## src/rtl/spi_slave.sv

```systemverilog
// spi_slave: SPI mode-0 slave with a one-entry TX holding register.
// sclk, cs_n and mosi are resynchronised into the clk domain, so sclk must
// stay at or below clk/8.
// Optional build macro SPI_SLAVE_LSB_FIRST_EN selects LSB-first order for
// both the TX and RX shifters. The default build shifts MSB first.
`timescale 1ns/1ps
module spi_slave #(
  parameter int DATA_WIDTH = 8
) (
  input  logic                  clk,
  input  logic                  reset_n,
  input  logic                  sclk,
  input  logic                  cs_n,
  input  logic                  mosi,
  output logic                  miso,
  input  logic [DATA_WIDTH-1:0] tx_data,
  input  logic                  tx_valid,
  output logic                  tx_ready,
  output logic [DATA_WIDTH-1:0] rx_data,
  output logic                  rx_valid,
  output logic                  busy
);

  localparam int CNT_W = $clog2(DATA_WIDTH);
  localparam logic [CNT_W-1:0] LAST_BIT = CNT_W'(DATA_WIDTH - 1);

  // state  | meaning
  // IDLE   | cs_n high, serial pins ignored, miso held at 0
  // ACTIVE | cs_n low, shifting words
  typedef enum logic {IDLE, ACTIVE} state_t;

  state_t                state;
  logic                  sclk_s1, sclk_s2, sclk_d;
  logic                  cs_s1, cs_s2, cs_d;
  logic                  mosi_s1, mosi_s2, mosi_d;
  logic                  sclk_rise, sclk_fall, cs_fall, cs_rise;
  logic [CNT_W-1:0]      bit_cnt;
  logic [DATA_WIDTH-1:0] tx_shift, rx_shift, hold_reg;
  logic                  started, armed;

  logic [DATA_WIDTH-1:0] load_val, tx_shifted, rx_next;
  logic                  load_bit, shift_bit, word_start, accept;

  // Two-flop synchronisers followed by registered edge flags.
  // mosi_d keeps the data bit aligned with the sclk_rise flag.
  always_ff @(posedge clk or negedge reset_n) begin
    if (!reset_n) begin
      sclk_s1   <= 1'b0;
      sclk_s2   <= 1'b0;
      sclk_d    <= 1'b0;
      cs_s1     <= 1'b1;
      cs_s2     <= 1'b1;
      cs_d      <= 1'b1;
      mosi_s1   <= 1'b0;
      mosi_s2   <= 1'b0;
      mosi_d    <= 1'b0;
      sclk_rise <= 1'b0;
      sclk_fall <= 1'b0;
      cs_fall   <= 1'b0;
      cs_rise   <= 1'b0;
    end else begin
      sclk_s1   <= sclk;
      sclk_s2   <= sclk_s1;
      sclk_d    <= sclk_s2;
      cs_s1     <= cs_n;
      cs_s2     <= cs_s1;
      cs_d      <= cs_s2;
      mosi_s1   <= mosi;
      mosi_s2   <= mosi_s1;
      mosi_d    <= mosi_s2;
      sclk_rise <= sclk_s2 & ~sclk_d;
      sclk_fall <= ~sclk_s2 & sclk_d;
      cs_fall   <= ~cs_s2 & cs_d;
      cs_rise   <= cs_s2 & ~cs_d;
    end
  end

  // Shift-order helpers, the next TX load value, and the word-start and handshake strobes.
  always_comb begin
    load_val   = tx_ready ? '0 : hold_reg;
`ifdef SPI_SLAVE_LSB_FIRST_EN
    tx_shifted = {1'b0, tx_shift[DATA_WIDTH-1:1]};
    rx_next    = {mosi_d, rx_shift[DATA_WIDTH-1:1]};
    load_bit   = load_val[0];
    shift_bit  = tx_shifted[0];
`else
    tx_shifted = {tx_shift[DATA_WIDTH-2:0], 1'b0};
    rx_next    = {rx_shift[DATA_WIDTH-2:0], mosi_d};
    load_bit   = load_val[DATA_WIDTH-1];
    shift_bit  = tx_shifted[DATA_WIDTH-1];
`endif
    word_start = ((state == IDLE) && cs_fall && armed) ||
                 ((state == ACTIVE) && rx_valid && !cs_rise);
    accept     = tx_valid && tx_ready;
  end

  // Control FSM, TX and RX shifters, holding register and registered outputs.
  always_ff @(posedge clk or negedge reset_n) begin
    if (!reset_n) begin
      state    <= IDLE;
      bit_cnt  <= '0;
      miso     <= 1'b0;
      tx_shift <= '0;
      rx_shift <= '0;
      rx_data  <= '0;
      rx_valid <= 1'b0;
      busy     <= 1'b0;
      tx_ready <= 1'b1;
      hold_reg <= '0;
      started  <= 1'b0;
      armed    <= 1'b0;
    end else begin
      rx_valid <= 1'b0;
      started  <= 1'b1;
      // A cs_n held low through reset must not start a transfer: wait until
      // the first synchroniser stage has sampled the pin high.
      if (started && cs_s1) armed <= 1'b1;

      // Same-cycle handshake and load while empty: the word goes out as zeros
      // and the new data waits in the holding register for the next word.
      if (word_start && !tx_ready) begin
        tx_ready <= 1'b1;
      end else if (accept) begin
        hold_reg <= tx_data;
        tx_ready <= 1'b0;
      end

      case (state)
        IDLE: begin
          if (cs_fall && armed) begin
            state    <= ACTIVE;
            busy     <= 1'b1;
            bit_cnt  <= '0;
            tx_shift <= load_val;
            miso     <= load_bit;
          end
        end
        ACTIVE: begin
          if (cs_rise) begin
            state   <= IDLE;
            busy    <= 1'b0;
            bit_cnt <= '0;
            miso    <= 1'b0;
          end else begin
            if (sclk_rise) begin
              rx_shift <= rx_next;
              if (bit_cnt == LAST_BIT) begin
                bit_cnt  <= '0;
                rx_data  <= rx_next;
                rx_valid <= 1'b1;
              end else begin
                bit_cnt <= bit_cnt + CNT_W'(1);
              end
            end
            // The falling edge after the last bit is ignored because the next
            // word has already been loaded by then.
            if (sclk_fall && (bit_cnt != '0)) begin
              tx_shift <= tx_shifted;
              miso     <= shift_bit;
            end
            if (rx_valid) begin
              tx_shift <= load_val;
              miso     <= load_bit;
            end
          end
        end
        default: state <= IDLE;
      endcase
    end
  end

endmodule

```

## config.mk

```make
export PLATFORM = asap7
export DESIGN_NAME = spi_slave
export DESIGN_NICKNAME = d
export VERILOG_FILES = /design/src/rtl/spi_slave.sv
export SDC_FILE = /design/constraint.sdc
export NUM_CORES = 1
export LEC_CHECK = 0
export BUFFER_PORTS_ARGS = -buffer_cell BUFx2_ASAP7_75t_R
export CORE_MARGIN = 1
export CORE_UTILIZATION = 35
export CORNER = BC
export DETAILED_ROUTE_END_ITERATION = 8
export GPL_ROUTABILITY_DRIVEN = 0
export PLACE_DENSITY = 0.54
export SLEW_MARGIN = 25
export SYNTH_ARGS = -nofsm -noshare
export SYNTH_HDL_FRONTEND = slang
export SYNTH_SLANG_ARGS = --single-unit
```

## constraint.sdc

```tcl
# times in ps, capacitances in fF
create_clock -name clk -period 400 [get_ports clk]
set_input_delay 20 -clock clk [delete_from_list [all_inputs] [get_ports clk]]
set_output_delay 20 -clock clk [all_outputs]
set_load 3 [all_outputs]
```

==> results of run 1 <==
power groups by stage:
stage / combinational, mW / clock (mW) / sequential (mW)
floorplan: 0.151 / 0 / 0.286
global placement: 0.170 / 0 / 0.295
detailed placement: 0.171 / 0 / 0.295
CTS: 0.176 / 0.0907 / 0.290
global route: 0.185 / 0.0949 / 0.294
finish: 0.176 / 0.0872 / 0.289
cell usage in the layout, fill, tap and decap left out, types with 2 or more instances in the layout:
cell type / count
AO221x1: 6
NOR2x1: 4
OAI21x1: 10
DFFASRHQNx1: 53
AO21x1: 5
OR2x2: 7
TIEHIx1: 54
INVx1: 28
BUFx2: 58
AOI21x1: 2
INVx2: 2
OA21x2: 27
AND4x1: 2
AND3x1: 9
AND2x2: 4
NAND2x1: 26
cells by family after synthesis:
group,after synthesis,synth area share (%)
AOI/OAI and AO/OA,55,18.9
buffers and inverters,38,6.28
and+or+nand+nor,56,15.0
other,1,0.130
DFF,53,59.7
repair_timing:
| item | CTS | global route |
|---|---|---|
| hold buffers | 25 | 1 |
| endpoints found under the hold margin | 12 | 1 |
| setup buffers | 0 | 0 |
| resized for setup | 0 | 0 |
path summary, 6_finish.rpt:
kind | cells after the start | start | slack (ps) | end
worst max-delay path | 3 | state | 176 | rx_shift[2]
worst min-delay path | 1 | reset_n | -2 | hold_reg[7]
worst max register to register | 3 | state | 176 | rx_shift[2]
worst min register to register | 1 | sclk_s1 | 32 | sclk_s2
max in group asynchronous | 1 | reset_n | 317 | cs_s1
min in group clk | 4 | tx_valid | 7 | tx_ready
routing by layer:
| metal | up-vias | share of wire, % | global-route usage (%) |
|---|---|---|---|
| M7 | - | 0 | 0 |
| M4 | 17 | 5.2 | 1.66 |
| M6 | 0 | 0 | 0 |
| M5 | 0 | 3.2 | 1.60 |
| M3 | 77 | 50 | 10.0 |
| M2 | 1246 | 42 | 11.1 |
| M1 | 815 | - | - |
layout make-up:
cell class                      instances  area (µm²)
Multi-Input combinational cell        111        11.4
Clock buffer                            7       0.510
Clock inverter                          1      0.0875
Sequential cell                        53        20.1
Tie cell                               54        2.36
Inverter                               30        1.34
Tap cell                               72        2.10
Fill cell                             493        53.4
Timing Repair Buffer                   51        3.72
through the flow:
step	util, %	cell area (µm²)
detailed placement	41.2	39.1
global placement	41.2	39.1
finish	43.8	41.6
floorplan	-	36.0
global route	43.8	41.6
CTS	43.7	41.5
critical path, cell delays in order (launching register included):
cell,delay (ps)
DFFASRHQNx1,69
INVx1,48
AND3x1,62
OA21x2,27
==> results_dict.tcl, run 1 <==
set metrics [dict create \
    antenna_cells 0 \
    comb_power_share_pct 31.9 \
    fin_hold_ws_ps -2.22 \
    clockRootBuffer "BUFx2" \
    violations "hold timing" \
    totalNegativeSetupSlack_ps 0 \
    dr_wl_m4_um 28 \
    pwr_density_cell_nw_per_um2 13300 \
    core_area_um2 95.0 \
    drt-total-wl_um 537 \
    power.internal_uw 364 \
    max-vdd-ir-drop_v 0.00243 \
    async_flop_share_pct 100 \
    stdcell_count 379 \
    clk_latency_ps 42 \
    drive_gt1_share_pct 33.2 \
    leakage_nw 17.2 \
    synthCells 203 \
    period_share_pct 56.1 \
    status "finished, violations left" \
    max_freq_mhz 4460 \
    antenna_left 0 \
    synth_common_cells "DFFASRHQNx1, INVx1, OA21x2, NAND2x1, OAI21x1" \
    drt-m2-wl_um 223 \
    power_frac_seq_pct 52.3 \
    slew_headroom_pct 33.4 \
    yosysMostFrequentCell "DFFASRHQNx1" \
    grt_pass1_vias 2004 \
    dieHeight_um 11.8 \
    rsz0062_at_grt "false" \
    fin_crit_ps 224 \
    p_sw_share_pct 34.1 \
    areaGrowthSynthToFinish_pct 23.7 \
    rows 36 \
    hold_violations 2 \
    die-width_um 11.8 \
    wl_per_cell_um 1.42 \
    crit_type "register to register" \
    clk_pin_slew_worst_paths_ps 34 \
    placedCellCount 345 \
    report.final.slew_viol_count 0 \
    synth_area_leaders "DFFASRHQNx1, OA21x2, NAND2x1" \
    wl_m3_um 267 \
    maxCapViolations 0 \
    drc 0 \
    die-area_um2 139 \
    grt_pass1_wl_um 909 \
    required_ps 428 \
    port_buffers 25 \
    ys_warn_count 1 \
    track_usage_pct 4.97 \
    first_pass_iters 2 \
    htreeDepth 2 \
    dr_total_vias 2155 \
    io_pins 26 \
    finalClockSkew_ps 4.28 \
    clkSinkCount 53 \
    grt_max_degree 54 \
    dp_slack_ps 184 \
    crit_path_end_kind "register" \
    synthFlopType "DFFASRHQNx1" \
    cp_max_fo 14 \
    hp-class "input port to asynchronous set/reset pin" \
    synth.avg_cell_area_um2 0.166 \
    syn-cell-area_um2 33.7 \
    setup_ws_ps 176 \
    grt-ovfl-total 0 \
    yosys.area.top_type "DFFASRHQNx1" \
    synthDominantCellAreaShare_pct 59.7 \
    netSwitchingPower_uw 188 \
    cts.path.max_buffers 2 \
    initial_core_util_pct 35.4 \
    tightestPinTransition_ps 213 \
    setup_viol 0 \
    ys_seq_elements 53 \
    yosys.cell_types.count 27 \
    pwr-share-clk_pct 15.8 \
    p_total_uw 553 \
    cts_made_buffers 5 \
    arrival_ps 253 \
    start_kind "register" \
    ys_seq_area_share_pct 59.7 \
    first_iter_violations 42 \
    cts_tree "done" \
    routed_via_density 5.69 \
    place_hpwl_um 371 \
    finalNetCount 320 \
]
(Power assumes the default switching activity.)
==> run 2: changes to the inputs <==
ABC_AREA = 1   (was not set)
clock period = 230 ps   (was 400 ps; I/O delays follow)
==> results_dict.tcl, run 2 <==
set metrics [dict create \
    setup_ws_ps 41.8 \
    rows 35 \
    placedCellCount 345 \
    synth.avg_cell_area_um2 0.167 \
    grt_pass1_wl_um 902 \
    r2r_end "rx_data[4]" \
    n_fill_cell 488 \
    cp_max_fo 17 \
    clockRootBuffer "BUFx2" \
    crit_type "register to register" \
    dr_wl_m4_um 28 \
    layout_commonest_cell "BUFx2" \
    wl_per_cell_um 1.34 \
    start_kind "register" \
    ys_seq_elements 53 \
    wl_m3_um 242 \
    async_flop_share_pct 100 \
    synth_area_leaders "DFFASRHQNx1, NAND2x1, AO21x1" \
    dieHeight_um 11.7 \
    synthCells 199 \
    htreeDepth 2 \
    areaGrowthSynthToFinish_pct 28.1 \
    regArea_um2 20.1 \
    synthDominantCellAreaShare_pct 60.5 \
    highest_layer "M5" \
    worst-path-buf-inv 1 \
    finalNetCount 331 \
    first_iter_violations 63 \
    drt-m2-wl_um 228 \
    r2r_slack_ps 42 \
    layout_common_cells "BUFx2, TIEHIx1, DFFASRHQNx1" \
    clk_pin_slew_worst_paths_ps 35 \
    p_total_mw 1.07 \
    grt_pass1_vias 1994 \
    cts_made_buffers 5 \
    setup_viol 0 \
    die-width_um 11.7 \
    antenna_left 0 \
    multi_input_area_um2 11.2 \
    max_freq_mhz 5310 \
    worstPathCellList "INVx4 -> NAND2x2 -> NOR2x2 -> NAND2x2 -> AO21x2" \
    clkSinkCount 53 \
    totalNegativeSetupSlack_ps 0 \
    yosysMostFrequentCell "DFFASRHQNx1" \
    drc 0 \
    crit_path_end_kind "register" \
    fin_crit_ps 188 \
    dr_total_vias 2040 \
    cts_hold_buf 34 \
    drive_gt1_share_pct 32.4 \
    maxCapViolations 0 \
    first_pass_iters 3 \
    initial_core_util_pct 36.3 \
    track_usage_pct 5.12 \
    min_from "tx_data[5]" \
    report.final.slew_viol_count 0 \
    tightestPinTransition_ps 140 \
    pwr_density_cell_nw_per_um2 25200 \
    ys_seq_area_share_pct 60.5 \
    crit_slowest_cell "DFFASRHQNx1" \
    stdcell_count 388 \
    core_area_um2 91.3 \
    status "complete, no violations" \
    reg2reg_depth 5 \
    min_to "hold_reg[5]" \
    max-vdd-ir-drop_v 0.00481 \
    clk_latency_ps 44 \
    synth_common_cells "DFFASRHQNx1, INVx1, NAND2x1, AO21x1, NOR2x1" \
    hold_violations 0 \
    slew_headroom_pct 56.2 \
    antenna_cells 0 \
    routed_via_density 5.26 \
    cts_tree "done" \
    yosys.cell_types.count 24 \
    syn-cell-area_um2 33.2 \
    crit_family "simple AND/OR/NAND/NOR gates" \
    dp_slack_ps 46.6 \
    ys_warn_count 1 \
    cts.path.max_buffers 2 \
    yosys.area.top_type "DFFASRHQNx1" \
    rsz0062_at_grt "false" \
    port_buffers 25 \
    synthFlopType "DFFASRHQNx1" \
    leakage_nw 17.5 \
    place_hpwl_um 362 \
    arrival_ps 219 \
    r2r_start "state" \
    crit_path_max_incr_delay_ps 57 \
    period_share_pct 81.8 \
    finalClockSkew_ps 4.66 \
    grt_max_degree 40 \
    grt-ovfl-total 0 \
    cpMostUsedCell "NAND2x2" \
    cts_setup_buffers 0 \
    drt-total-wl_um 521 \
    cts_resized 0 \
    required_ps 260 \
    hold_depth 4 \
    hp-class "input port to register" \
    die-area_um2 138 \
    fin_hold_ws_ps 2.57 \
    io_pins 26 \
]
## run 2: changes by cell type after synthesis, moves of 4 or more
cell and change:
NAND2x1 -4, OA22x2 +6, NAND2x2 +5, AND3x1 -8, NOR2x1 +11, OR2x2 -5
AO21x1 +15, OA21x2 -15, AO221x1 -6
## run 2: layer usage
| layer | vias up | global-route usage [%] |
|---|---|---|
| M7 | - | 0 |
| M6 | 0 | 0 |
| M5 | 0 | 1.88 |
| M4 | 21 | 1.61 |
| M3 | 64 | 9.76 |
| M2 | 1146 | 12.0 |
| M1 | 809 | - |
## run 2: logic make-up (layout without fill, tap and decap cells)
family,count (synthesis),after routing,share of synthesized area [%]
buffers and inverters,36,102,5.58
flip-flops,53,53,60.5
other,1,54,0.132
AND/OR/NAND/NOR,53,53,15.7
AO/OA/AOI/OAI,56,56,18.1
## run 2: power by group
group	switching [mW]	internal, mW	total [mW]
Sequential	0.0810	0.432	0.513
Combinational	0.195	0.183	0.378
Clock	0.114	0.0650	0.179
## run 2: through the flow
step / area, µm² / utilization (%)
after floorplan: 35.5 / -
after global placement: 39.2 / 42.9
after detailed placement: 39.2 / 42.9
after CTS: 42.4 / 46.4
after global routing: 42.5 / 46.5
final: 42.5 / 46.5
## run 2: worst reg2reg max path: stages, from the launching register on
cell	delay (ps)
DFFASRHQNx1	57
INVx4	14
NAND2x2	16
NOR2x2	25
NAND2x2	39
AO21x2	26
## run 2: how the worst max path moves through the flow
stage          cells past startpoint  slack, ps          end     from
3_5_place_dp                       5         47   rx_data[4]    state
2_1_floorplan                      7         65  tx_shift[6]  cs_rise
3_3_place_gp                       5         49   rx_data[4]    state
5_1_grt                            5         33   rx_data[4]    state
4_1_cts                            5         41   rx_data[4]    state
6_report                           5         42   rx_data[4]    state
## run 2: layout make-up
cell class              instances  area share [%]
clock inverters                 2           0.343
clock buffers                   6            1.41
repair buffers                 61            10.6
multi-input cells             109            26.3
flip-flops and latches         53            47.3
inverters                      33            3.64
tie cells                      54            5.56
well taps                      70            4.80
